[src/rtl/md_pkg.sv]
// Shared types and widths for the background-subtraction motion detector.
package md_pkg;

  localparam int unsigned COORD_W = 10;
  localparam int unsigned CNT_W   = 20;

  typedef enum logic [1:0] {
    ADAPT   = 2'd0,
    FREEZE  = 2'd1,
    RELEARN = 2'd2
  } md_mode_e;

  typedef enum logic {
    S_READ  = 1'b0,
    S_WRITE = 1'b1
  } md_state_e;

  // Reserved encoding 3 behaves as ADAPT.
  function automatic md_mode_e decode_mode(input logic [1:0] m);
    md_mode_e r;
    unique case (m)
      2'd1:    r = FREEZE;
      2'd2:    r = RELEARN;
      default: r = ADAPT;
    endcase
    return r;
  endfunction

endpackage

[src/rtl/md_bg_update.sv]
// Combinational per-pixel difference, motion threshold and background step/clamp.
module md_bg_update import md_pkg::*; #(
  parameter int unsigned DATA_W     = 16,
  parameter int unsigned DIFF_THR   = 24,
  parameter int unsigned STEP_THR   = 4,
  parameter int unsigned STEP_BIG   = 4,
  parameter int unsigned STEP_SMALL = 2
) (
  input  logic [DATA_W-1:0] bg_i,
  input  logic [DATA_W-1:0] in_i,
  input  md_mode_e          mode_i,
  output logic [DATA_W-1:0] new_bg_o,
  output logic [DATA_W-1:0] diff_o,
  output logic              is_motion_raw_o
);

  logic [DATA_W:0]   sub_ib, sub_bi;
  logic              in_gt, in_lt;
  logic [DATA_W-1:0] step;

  always_comb begin
    sub_ib = {1'b0, in_i} - {1'b0, bg_i};
    sub_bi = {1'b0, bg_i} - {1'b0, in_i};
    in_gt  = in_i > bg_i;
    in_lt  = in_i < bg_i;
    diff_o = in_gt ? sub_ib[DATA_W-1:0] : sub_bi[DATA_W-1:0];
    step   = (diff_o > DATA_W'(STEP_THR)) ? DATA_W'(STEP_BIG) : DATA_W'(STEP_SMALL);
    is_motion_raw_o = diff_o >= DATA_W'(DIFF_THR);

    new_bg_o = bg_i;
    unique case (mode_i)
      RELEARN: new_bg_o = in_i;
      FREEZE:  new_bg_o = bg_i;
      default: begin
        // A step that would overshoot the input lands exactly on it, so no wrap is possible.
        if (in_gt)      new_bg_o = (diff_o > step) ? bg_i + step : in_i;
        else if (in_lt) new_bg_o = (diff_o > step) ? bg_i - step : in_i;
      end
    endcase
  end

endmodule

[src/rtl/motion_detect_core.sv]
// Raster motion detector: 2-clock SRAM read-modify-write per pixel, motion mask and frame stats.
module motion_detect_core import md_pkg::*; #(
  parameter int unsigned       DATA_W     = 16,
  parameter int unsigned       ADDR_W     = 20,
  parameter int unsigned       IMG_W      = 640,
  parameter int unsigned       IMG_H      = 480,
  parameter logic [ADDR_W-1:0] BG_BASE    = '0,
  parameter int unsigned       DIFF_THR   = 24,
  parameter int unsigned       MARGIN     = 20,
  parameter int unsigned       STEP_THR   = 4,
  parameter int unsigned       STEP_BIG   = 4,
  parameter int unsigned       STEP_SMALL = 2,
  parameter int unsigned       MIN_COUNT  = 16
) (
  input  logic               clk,
  input  logic               rst_n,
  input  logic [1:0]         mode_i,
  input  logic               pix_valid_i,
  output logic               pix_ready_o,
  input  logic               pix_sof_i,
  input  logic [DATA_W-1:0]  pix_data_i,
  output logic [ADDR_W-1:0]  sram_addr_o,
  output logic [DATA_W-1:0]  sram_wdata_o,
  output logic               sram_we_n_o,
  input  logic [DATA_W-1:0]  sram_rdata_i,
  output logic               mask_valid_o,
  output logic               mask_data_o,
  output logic               frame_done_o,
  output logic               obj_valid_o,
  output logic [CNT_W-1:0]   obj_count_o,
  output logic [COORD_W-1:0] bbox_x0_o,
  output logic [COORD_W-1:0] bbox_x1_o,
  output logic [COORD_W-1:0] bbox_y0_o,
  output logic [COORD_W-1:0] bbox_y1_o,
  output logic [COORD_W-1:0] ctr_x_o,
  output logic [COORD_W-1:0] ctr_y_o
);

  localparam logic [COORD_W-1:0] XLast  = COORD_W'(IMG_W - 1);
  localparam logic [COORD_W-1:0] YLast  = COORD_W'(IMG_H - 1);
  localparam logic [COORD_W-1:0] XLo    = COORD_W'(MARGIN);
  localparam logic [COORD_W-1:0] XHi    = COORD_W'(IMG_W - 1 - MARGIN);
  localparam logic [CNT_W-1:0]   CntMax = '1;

  md_state_e         state_q;
  md_mode_e          mode_q, mode_new, upd_mode;
  logic              pix_ready_q, we_n_q, first_frame_q;
  logic              mask_valid_q, mask_data_q, frame_done_q;
  logic [COORD_W-1:0] x_q, y_q;
  logic [ADDR_W-1:0] addr_q;
  logic [DATA_W-1:0] pix_q, bg_q, new_bg, diff_unused;
  logic              motion_raw, accept, restart, frame_start, mask, last_pix;

  logic [CNT_W-1:0]   cnt_q, cnt_d, prev_q, q1_idx, q3_idx;
  logic [COORD_W-1:0] bx0_q, bx1_q, by0_q, by1_q, bx0_d, bx1_d, by0_d, by1_d;
  logic [COORD_W-1:0] q1x_q, q1y_q, q3x_q, q3y_q, q1x_d, q1y_d, q3x_d, q3y_d;

  logic               obj_valid_q;
  logic [CNT_W-1:0]   obj_count_q;
  logic [COORD_W-1:0] ox0_q, ox1_q, oy0_q, oy1_q, ocx_q, ocy_q;

  md_bg_update #(
    .DATA_W    (DATA_W),
    .DIFF_THR  (DIFF_THR),
    .STEP_THR  (STEP_THR),
    .STEP_BIG  (STEP_BIG),
    .STEP_SMALL(STEP_SMALL)
  ) u_bg_update (
    .bg_i           (bg_q),
    .in_i           (pix_q),
    .mode_i         (upd_mode),
    .new_bg_o       (new_bg),
    .diff_o         (diff_unused),
    .is_motion_raw_o(motion_raw)
  );

  // pix_ready_q is only ever high in S_READ.
  assign accept      = pix_ready_q & pix_valid_i;
  assign restart     = pix_valid_i & pix_sof_i;
  assign frame_start = restart | (x_q == '0 && y_q == '0);
  assign mode_new    = frame_start ? decode_mode(mode_i) : mode_q;
  assign upd_mode    = first_frame_q ? RELEARN : mode_q;
  assign mask        = motion_raw & (upd_mode != RELEARN) & (x_q >= XLo) & (x_q <= XHi);
  assign last_pix    = (x_q == XLast) && (y_q == YLast);
  // A SOF pixel is pixel 0 of the new frame, so its background read must come from the base.
  assign sram_addr_o = (state_q == S_READ && restart) ? BG_BASE : addr_q;

  always_comb begin
    cnt_d = cnt_q;
    bx0_d = bx0_q; bx1_d = bx1_q; by0_d = by0_q; by1_d = by1_q;
    q1x_d = q1x_q; q1y_d = q1y_q; q3x_d = q3x_q; q3y_d = q3y_q;
    q1_idx = prev_q >> 2;
    q3_idx = (prev_q < CNT_W'(4)) ? '0 :
             CNT_W'(({2'b00, prev_q} + {1'b0, prev_q, 1'b0}) >> 2);
    if (state_q == S_WRITE && mask) begin
      if (cnt_q != CntMax) cnt_d = cnt_q + 1'b1;
      if (cnt_q == '0) begin
        bx0_d = x_q; bx1_d = x_q; by0_d = y_q; by1_d = y_q;
      end else begin
        if (x_q < bx0_q) bx0_d = x_q;
        if (x_q > bx1_q) bx1_d = x_q;
        if (y_q < by0_q) by0_d = y_q;
        if (y_q > by1_q) by1_d = y_q;
      end
      if (cnt_q == q1_idx) begin q1x_d = x_q; q1y_d = y_q; end
      if (cnt_q == q3_idx) begin q3x_d = x_q; q3y_d = y_q; end
    end
  end

  always_ff @(posedge clk or negedge rst_n) begin
    if (!rst_n) begin
      state_q <= S_READ;  mode_q <= ADAPT;  first_frame_q <= 1'b1;
      pix_ready_q <= 1'b0;  we_n_q <= 1'b1;
      mask_valid_q <= 1'b0;  mask_data_q <= 1'b0;  frame_done_q <= 1'b0;
      x_q <= '0;  y_q <= '0;  addr_q <= BG_BASE;  pix_q <= '0;  bg_q <= '0;
      cnt_q <= '0;  prev_q <= '0;
      bx0_q <= '0; bx1_q <= '0; by0_q <= '0; by1_q <= '0;
      q1x_q <= '0; q1y_q <= '0; q3x_q <= '0; q3y_q <= '0;
      obj_valid_q <= 1'b0;  obj_count_q <= '0;
      ox0_q <= '0; ox1_q <= '0; oy0_q <= '0; oy1_q <= '0; ocx_q <= '0; ocy_q <= '0;
    end else begin
      mask_valid_q <= 1'b0;
      frame_done_q <= 1'b0;
      unique case (state_q)
        S_READ: begin
          pix_ready_q <= ~accept;
          if (accept) begin
            state_q <= S_WRITE;
            pix_q   <= pix_data_i;
            bg_q    <= sram_rdata_i;
            mode_q  <= mode_new;
            we_n_q  <= (mode_new == FREEZE) && !first_frame_q;
            if (restart) begin
              x_q <= '0;  y_q <= '0;  addr_q <= BG_BASE;  cnt_q <= '0;
              q1x_q <= '0; q1y_q <= '0; q3x_q <= '0; q3y_q <= '0;
            end
          end
        end
        S_WRITE: begin
          state_q <= S_READ;  pix_ready_q <= 1'b1;  we_n_q <= 1'b1;
          mask_valid_q <= 1'b1;  mask_data_q <= mask;
          cnt_q <= cnt_d;
          bx0_q <= bx0_d; bx1_q <= bx1_d; by0_q <= by0_d; by1_q <= by1_d;
          q1x_q <= q1x_d; q1y_q <= q1y_d; q3x_q <= q3x_d; q3y_q <= q3y_d;
          if (last_pix) begin
            x_q <= '0;  y_q <= '0;  addr_q <= BG_BASE;
            frame_done_q <= 1'b1;  first_frame_q <= 1'b0;  prev_q <= cnt_d;
            obj_count_q <= cnt_d;
            obj_valid_q <= (cnt_d != '0) && (cnt_d >= CNT_W'(MIN_COUNT));
            if (cnt_d == '0) begin
              ox0_q <= '0; ox1_q <= '0; oy0_q <= '0; oy1_q <= '0; ocx_q <= '0; ocy_q <= '0;
            end else begin
              ox0_q <= bx0_d; ox1_q <= bx1_d; oy0_q <= by0_d; oy1_q <= by1_d;
              ocx_q <= COORD_W'(({1'b0, q1x_d} + {1'b0, q3x_d}) >> 1);
              ocy_q <= COORD_W'(({1'b0, q1y_d} + {1'b0, q3y_d}) >> 1);
            end
            cnt_q <= '0;
            q1x_q <= '0; q1y_q <= '0; q3x_q <= '0; q3y_q <= '0;
          end else begin
            addr_q <= addr_q + 1'b1;
            if (x_q == XLast) begin
              x_q <= '0;
              y_q <= y_q + 1'b1;
            end else begin
              x_q <= x_q + 1'b1;
            end
          end
        end
        default: state_q <= S_READ;
      endcase
    end
  end

  assign pix_ready_o  = pix_ready_q;
  assign sram_we_n_o  = we_n_q;
  assign sram_wdata_o = new_bg;
  assign mask_valid_o = mask_valid_q;
  assign mask_data_o  = mask_data_q;
  assign frame_done_o = frame_done_q;
  assign obj_valid_o  = obj_valid_q;
  assign obj_count_o  = obj_count_q;
  assign bbox_x0_o    = ox0_q;
  assign bbox_x1_o    = ox1_q;
  assign bbox_y0_o    = oy0_q;
  assign bbox_y1_o    = oy1_q;
  assign ctr_x_o      = ocx_q;
  assign ctr_y_o      = ocy_q;

endmodule
[config.mk]
export PLATFORM = ihp-sg13g2
export DESIGN_NAME = motion_detect_core
export DESIGN_NICKNAME = d
export VERILOG_FILES = /design/src/rtl/md_pkg.sv /design/src/rtl/md_bg_update.sv /design/src/rtl/motion_detect_core.sv
export SDC_FILE = /design/constraint.sdc
export NUM_CORES = 1
export LEC_CHECK = 0
export BUFFER_PORTS_ARGS = -buffer_cell sg13g2_buf_1
export CAP_MARGIN = 20
export CORE_AREA = 20 20 339 342
export DETAILED_ROUTE_END_ITERATION = 8
export DIE_AREA = 0 0 359 362
export MAX_ROUTING_LAYER = Metal4
export PLACE_DENSITY = 0.55
export SYNTH_ARGS = -nofsm -noshare
export SYNTH_HDL_FRONTEND = slang
export SYNTH_HIERARCHICAL = 1
export SYNTH_SLANG_ARGS = --single-unit
[constraint.sdc]
create_clock -name clk -period 6 [get_ports clk]
set_clock_uncertainty 0.1 [all_clocks]
set_input_delay 0.3 -clock clk [delete_from_list [all_inputs] [get_ports clk]]
set_output_delay 0.3 -clock clk [all_outputs]
set_load 0.02 [all_outputs]
# Word-level counts from Yosys, hierarchy flattened
# Cells that the tools add are included.
# W data, S select, Z words.
[word_totals] elab_cells=162 output_inout_bits=122 ff_bits=262 inputBits=38
[op_classes] addsub=11 order_cmp=13 eq_ne=14 n_mux=70 n_reduce_logical=16 bitwise_logic=8
[ops] op="$mux W10" n=36
[ops] op="$mux W20" n=8
[ops] op="$pmux W10 S2" n=6
[ops] op="$mux W16" n=5
[ops] op="$pmux W20 S2" n=2
[ops] op="$sub A16 B16 Y16" n=3
[ops] op="$add A20 B1 Y20 const B" n=2
[ops] op="$logic_not A20 Y1" n=2
[ops] op="$gt A16 B16 Y1" n=2
[ops] op="$pmux W16 S2" n=1
[ops] op="$add A10 B10 Y11" n=2
[ops] op="$add A20 B21 Y22" n=1
[ops] op="$add A10 B1 Y10 const B" n=2
[ops] op="$eq A20 B18 Y1" n=1
[ops] op="$eq A20 B20 Y1" n=1
[ops] op="$ge A20 B5 Y1 const B" n=1
[ops] op="$gt A10 B10 Y1" n=2
[ops] op="$logic_not A10 Y1" n=2
[ops] op="$lt A10 B10 Y1" n=2
[ops] op="$lt A20 B3 Y1 const B" n=1
[ops] op="$ne A20 B20 Y1 const B" n=1
[ops] op="$reduce_bool A20 Y1" n=1
[ops] op="$add A16 B16 Y16" n=1
[ops] op="$ge A16 B5 Y1 const B" n=1
[ops] op="other kinds (22)" n=46

# Logic depth before layout (Yosys ltp)
[logic_depth] depth_word=10 depth_mapped=36 ltp_nobuf=28

# Hierarchy
# Netlist, hierarchy kept.
[by_module_without_submodules] mod="motion_detect_core" area_each_um2=29629.3 cells_per_inst=1982 seq_area_each_um2=12835.1 instances=1
[by_module_without_submodules] mod="md_bg_update" area_each_um2=5598.4 cells_per_inst=562 seq_area_each_um2=0.0 instances=1

# Worst setup path before layout
# Ideal clock, no wire load.
[synth_path] kind="register to register" from="register bg_q[11]" to="register ocx_q[8], in the netlist ctr_x_o[8]" setup_time_ns=0.125 arrival_time_ns=4.143 setup_slack_ns=1.632 stages_incl_launch_ff=35 cell_sequence="dfrbpq_1 > buf_8 > nor2b_1 > o21ai_1 > a221oi_1 > nand2_1 > a221oi_1 > nor2_2 > buf_8 > buf_8 > mux2_1 > xnor2_1 > nand4_1 > nor2_1 > nand2_1 > nand4_1 > a221oi_1 > buf_2 > nand4_1 > nor3_2 > nand4_1 > or4_1 > buf_8 > mux2_2 > xor2_1 > nand4_1 > buf_4 > nand4_1 > buf_8 > nand4_1 > a21oi_2 > o21ai_1 > a221oi_1 > a21o_1 > nand3_1"
[synth_via] elab_chain_cells=10
[synth_lines] item="from (decl)" line="motion_detect_core.sv:51" source="logic [DATA_W-1:0] pix_q, bg_q, new_bg, diff_unused;"
[synth_lines] item="from (signal assigned)" line="motion_detect_core.sv:130" source="bg_q <= sram_rdata_i;"
[synth_lines] item="$sub A16 B16 Y16 (tied with other cells)" line="md_bg_update.sv:23" source="sub_bi = {1'b0, bg_i} - {1'b0, in_i};"
[synth_lines] item="$mux W16 (*)" line="md_bg_update.sv:26" source="diff_o = in_gt ? sub_ib[DATA_W-1:0] : sub_bi[DATA_W-1:0];"
[synth_lines] item="$ge A16 B5 Y1 (*)" line="md_bg_update.sv:28" source="is_motion_raw_o = diff_o >= DATA_W'(DIFF_THR);"
[synth_lines] item="named net motion_raw" line="motion_detect_core.sv:52" source="logic motion_raw, accept, restart, frame_start, mask, last_pix;"
[synth_lines] item="$and A1 B1 Y1 (*) (3 in a row)" line="motion_detect_core.sv:83" source="assign mask = motion_raw & (upd_mode != RELEARN) & (x_q >= XLo) & (x_q <= XHi);"
[synth_lines] item="$logic_and A1 B1 Y1 (*)" line="motion_detect_core.sv:95" source="if (state_q == S_WRITE && mask) begin"
[synth_lines] item="$mux W10 or $mux W20 (tied branches)" line="motion_detect_core.sv:95"
[synth_lines] item="$add A10 B10 Y11 or $logic_not A20 Y1 (tied branches)" line="motion_detect_core.sv:154, motion_detect_core.sv:150"
[synth_lines] item="$mux W10 (*)" line="motion_detect_core.sv:150" source="if (cnt_d == '0) begin"
[synth_lines] item="to (signal assigned)" line="motion_detect_core.sv:154" source="ocx_q <= COORD_W'(({1'b0, q1x_d} + {1'b0, q3x_d}) >> 1);"
[synth_lines] item="to (decl)" line="motion_detect_core.sv:60" source="logic [COORD_W-1:0] ox0_q, ox1_q, oy0_q, oy1_q, ocx_q, ocy_q;"
# Mark *: on every way through the listed nets, which the timed path passes. The rest lies on a longest branch.
# A chain may end at the register's enable or synchronous reset.

# Worst setup path in the final report
[layout_path] from="register bg_q[5]" to="register ocy_q[8], in the netlist ctr_y_o[8]"
[layout_via] elab_chain_cells=10
[layout_lines] item="$sub A16 B16 Y16 (tied with other cells)" line="md_bg_update.sv:23"
[layout_lines] item="$mux W16 (*)" line="md_bg_update.sv:26"
[layout_lines] item="$ge A16 B5 Y1 (*)" line="md_bg_update.sv:28"
[layout_lines] item="named net motion_raw" line="motion_detect_core.sv:52"
[layout_lines] item="$and A1 B1 Y1 (*) (3 in a row)" line="motion_detect_core.sv:83"
[layout_lines] item="$logic_and A1 B1 Y1 (*)" line="motion_detect_core.sv:95"
[layout_lines] item="$mux W10 or $mux W20 (tied branches)" line="motion_detect_core.sv:95"
[layout_lines] item="$add A10 B10 Y11 or $logic_not A20 Y1 (tied branches)" line="motion_detect_core.sv:155, motion_detect_core.sv:150"
[layout_lines] item="$mux W10 (*)" line="motion_detect_core.sv:150"
[layout_lines] item="to (signal assigned)" line="motion_detect_core.sv:155" source="ocy_q <= COORD_W'(({1'b0, q1y_d} + {1'b0, q3y_d}) >> 1);"
[layout_lines] item="to (decl)" line="motion_detect_core.sv:60"
# Marks and branches as above.

==> impl_metrics.sql <==
INSERT INTO impl_metrics (metric_group, metric, value, unit) VALUES
('cts', 'worstSkewPairLatency', '280', 'ps'),
('sta', 'drv_fanout', '0', ''),
('min_path', 'worst_hold_path.num_cells', '2', ''),
('worst_setup_path', 'worstReg2RegStart', 'bg_q[5]$_DFFE_PN0P_', ''),
('min_path', 'hold-path-endpoint', 'bg_q[4]$_DFFE_PN0P_', ''),
('cts', 'maximum_buffer_depth_of_the_clock_tree', '3', ''),
('drt', 'detail_route.wirelength', '87.5', 'mm'),
('flow_run', 'max-cap-violations', '0', ''),
('worst_setup_path', 'worst-endpoint-arrival', '5630', 'ps'),
('global_routing', 'gr_layer_usage_metal4', '0.110', '%'),
('cts', 'cts_buffers', '42', ''),
('global_routing', 'grt_max_degree', '9', ''),
('global_routing', 'globalRouteOverflowTotal', '0', ''),
('synth', 'syn_nets', '2567', ''),
('sta', 'fin_crit_sh', '93.3', '%'),
('cells_and_area', 'area.growth.synth_to_final', '6.54', '%'),
('sta', 'setup_total_negative_slack', '0', 'ps'),
('drt', 'first_iter_violations', '1100', ''),
('global_routing', 'groute.layer.metal2.usage', '19.1', '%'),
('sta', 'finalHoldViolations', '0', ''),
('worst_setup_path', 'cp-start-kind', 'register', ''),
('placement', 'place_hpwl', '70.1', 'mm'),
('worst_setup_path', 'critical_path.most_common_cell', 'buf_1', ''),
('worst_setup_path', 'worst_setup_path_end_kind', 'register', ''),
('floorplanning', 'fp.dieArea', '130000', 'um^2'),
('worst_setup_path', 'required', '6030', 'ps'),
('drt', 'detail_route.wl_per_cell', '32.5', 'um'),
('placement', 'gp_congestion', '0.642', ''),
('drt', 'drt_pre_antenna_iters', '5', ''),
('cells_and_area', 'drive_above_1_share', '2.94', '%'),
('floorplanning', 'well_tap_count', '0', ''),
('cts', 'clock-sinks', '262', ''),
('cells_and_area', 'final_nets', '2722', ''),
('sta', 'slew_headroom', '81.6', '%'),
('cells_and_area', 'postLayoutCoreUtil', '37.0', '%'),
('global_routing', 'grt_first_pass_wirelength', '131', 'mm'),
('floorplanning', 'die_height', '362', 'um'),
('synth', 'syn-cell-area', '35100', 'um^2'),
('drt', 'drt-vias-per-instance', '6.82', ''),
('sta', 'report.final.slew_viol_count', '0', ''),
('worst_setup_path', 'worst-setup-path-type', 'register to register', ''),
('worst_setup_path', 'r2r_slack', '400', 'ps'),
('drt', 'drc_errors', '0', ''),
('sta', 'setup_viol', '0', ''),
('min_path', 'timing.hold.worst.class', 'input port to register', ''),
('floorplanning', 'placeableCoreArea', '101000', 'um^2'),
('drt', 'via_count', '18341', ''),
('global_routing', 'gr-max-usage-layer', 'Metal2', ''),
('power_and_ir_drop', 'ir_worst_vdd', '2340', 'uV'),
('synth', 'postSynthCellCount', '2529', ''),
('global_routing', 'grtUsageTotal', '11.8', '%'),
('sta', 'worst_slew_pin_slew', '461', 'ps'),
('min_path', 'min_from', 'sram_rdata_i[4]', ''),
('worst_setup_path', 'worstReg2RegEnd', 'ctr_y_o[8]$_DFFE_PN0P_', ''),
('sta', 'finalWorstPathRequiredPeriod', '5600', 'ps'),
('power_and_ir_drop', 'power-per-cell-area', '145', 'nW/um^2'),
('outcome', 'outcome', 'completed', ''),
('placement', 'port_buffers', '159', ''),
('cts', 'clk_root_buffer_cell', 'buf_16', ''),
('synth', 'synthesis.area_per_instance', '13.9', 'um^2'),
('floorplanning', 'die_x', '359', 'um'),
('worst_setup_path', 'timing.reg2reg.worst_path_depth', '35', ''),
('cts', 'cts_hold_buf', '0', ''),
('floorplanning', 'core.rowCount', '84', ''),
('floorplanning', 'io_pins', '160', ''),
('global_routing', 'grt.metal3_usage', '15.3', '%'),
('worst_setup_path', 'max_stage_delay', '290', 'ps'),
('global_routing', 'antenna_found_initial', '0', ''),
('worst_setup_path', 'path_max_fanout', '8', ''),
('cts', 'tritoncts', 'done', ''),
('worst_setup_path', 'worstSetupStartpoint', 'bg_q[5]$_DFFE_PN0P_', ''),
('drt', 'number_of_nets_with_antenna_violations_after_routing', '0', ''),
('worst_setup_path', 'critical_path.slowest_cell', 'or4_1', ''),
('global_routing', 'grt_pass1_vias', '18435', ''),
('sta', 'clock.fmax', '179', 'MHz'),
('floorplanning', 'initial_standard_cell_utilization_of_the_core', '34.7', '%'),
('cells_and_area', 'antenna-diode-count', '0', ''),
('cts', 'cts.reportedPaths.clkPinSlew', '20', 'ps'),
('power_and_ir_drop', 'power.leakage', '4140', 'nW'),
('synth', 'ys_warn_count', '4', ''),
('cts', 'htreeDepth', '3', '');
where the power goes:
group          internal, mW  switching, mW
Sequential             2.47         0.0723
Combinational         0.420          0.692
Clock                  1.19          0.584
Total                  4.07           1.35
critical path: cells and delay by family, from the launching register on:
family	cells	cell delay (ps)
flops	1	180
xor+xnor	2	290
compound gates	9	1210
simple gates	16	2320
buf+inv	8	1350
repair_timing:
| item | 4_1_cts | 5_1_grt |
|---|---|---|
| setup buffers | 0 | 21 |
| gates resized for setup | 0 | 3 |
| endpoints found under the setup margin | 0 | 60 |
worst max-delay path by stage:
stage,cells past startpoint,slack [ps],endpoint
finish,35,400,ctr_y_o[8]$_DFFE_PN0P_
global route,35,-30,ctr_y_o[8]$_DFFE_PN0P_
CTS,30,60,bbox_x1_o[3]$_DFFE_PN0P_
detailed placement,30,90,bbox_x1_o[3]$_DFFE_PN0P_
global placement,32,450,ctr_y_o[8]$_DFFE_PN0P_
floorplan,34,1650,ctr_x_o[8]$_DFFE_PN0P_
cell type report:
class | instances | area (um^2)
Multi-Input combinational cell | 1770 | 18300
Sequential cell | 262 | 12800
Inverter | 205 | 1120
Clock inverter | 1 | 7.26
Fill cell | 6592 | 63800
Clock buffer | 49 | 2220
Timing Repair Buffer | 403 | 2940
placed cells by master (no fill, tap or decap), types with 56 or more instances in the layout:
master,instances
mux2_1,95
and2_1,60
a21o_1,56
o21ai_1,259
nor2b_1,61
buf_1,396
nand2_1,217
nand3_1,69
dfrbpq_1,262
a21oi_1,116
nand2b_1,68
nor2_1,172
nand4_1,58
inv_1,205
a22oi_1,162
xnor2_1,94
per-layer routing:
layer	vias up	routed length (um)	share of wire, %
Metal5	-	0	0
Metal4	0	2870	3.3
Metal3	505	43100	49
Metal2	8714	41500	47
Metal1	9122	-	-
registers in the layout, indices dropped and copies added, names as in the netlist, 10 cells and up:
| register | count |
|---|---|
| obj_count_o | 20 |
| bbox_y0_o | 10 |
| by1_q | 10 |
| q3x_q | 10 |
| x_q | 10 |
| bx1_q | 10 |
| q1x_q | 10 |
| by0_q | 10 |
| q1y_q | 10 |
| cnt_q | 20 |
| y_q | 10 |
| addr_q | 20 |
| bg_q | 16 |
| pix_q | 16 |
| ctr_x_o | 10 |
| bbox_x1_o | 10 |
| q3y_q | 10 |
| bx0_q | 10 |
| bbox_x0_o | 10 |
| ctr_y_o | 10 |
| bbox_y1_o | 10 |
through the flow:
stage	hold WS, ps	area [um^2]	worst slack [ps]	cells	power (mW)
after floorplan	91.1	35100	1650	2529	3.35
after global placement	176	35000	448	2619	3.62
after detailed placement	181	35000	88.8	2619	3.62
after CTS	54.1	37200	61.5	2669	5.39
after global routing	45.3	37400	-27.9	2690	5.61
final	107	37400	401	2690	5.43
Power figures use the tool's default switching activity.
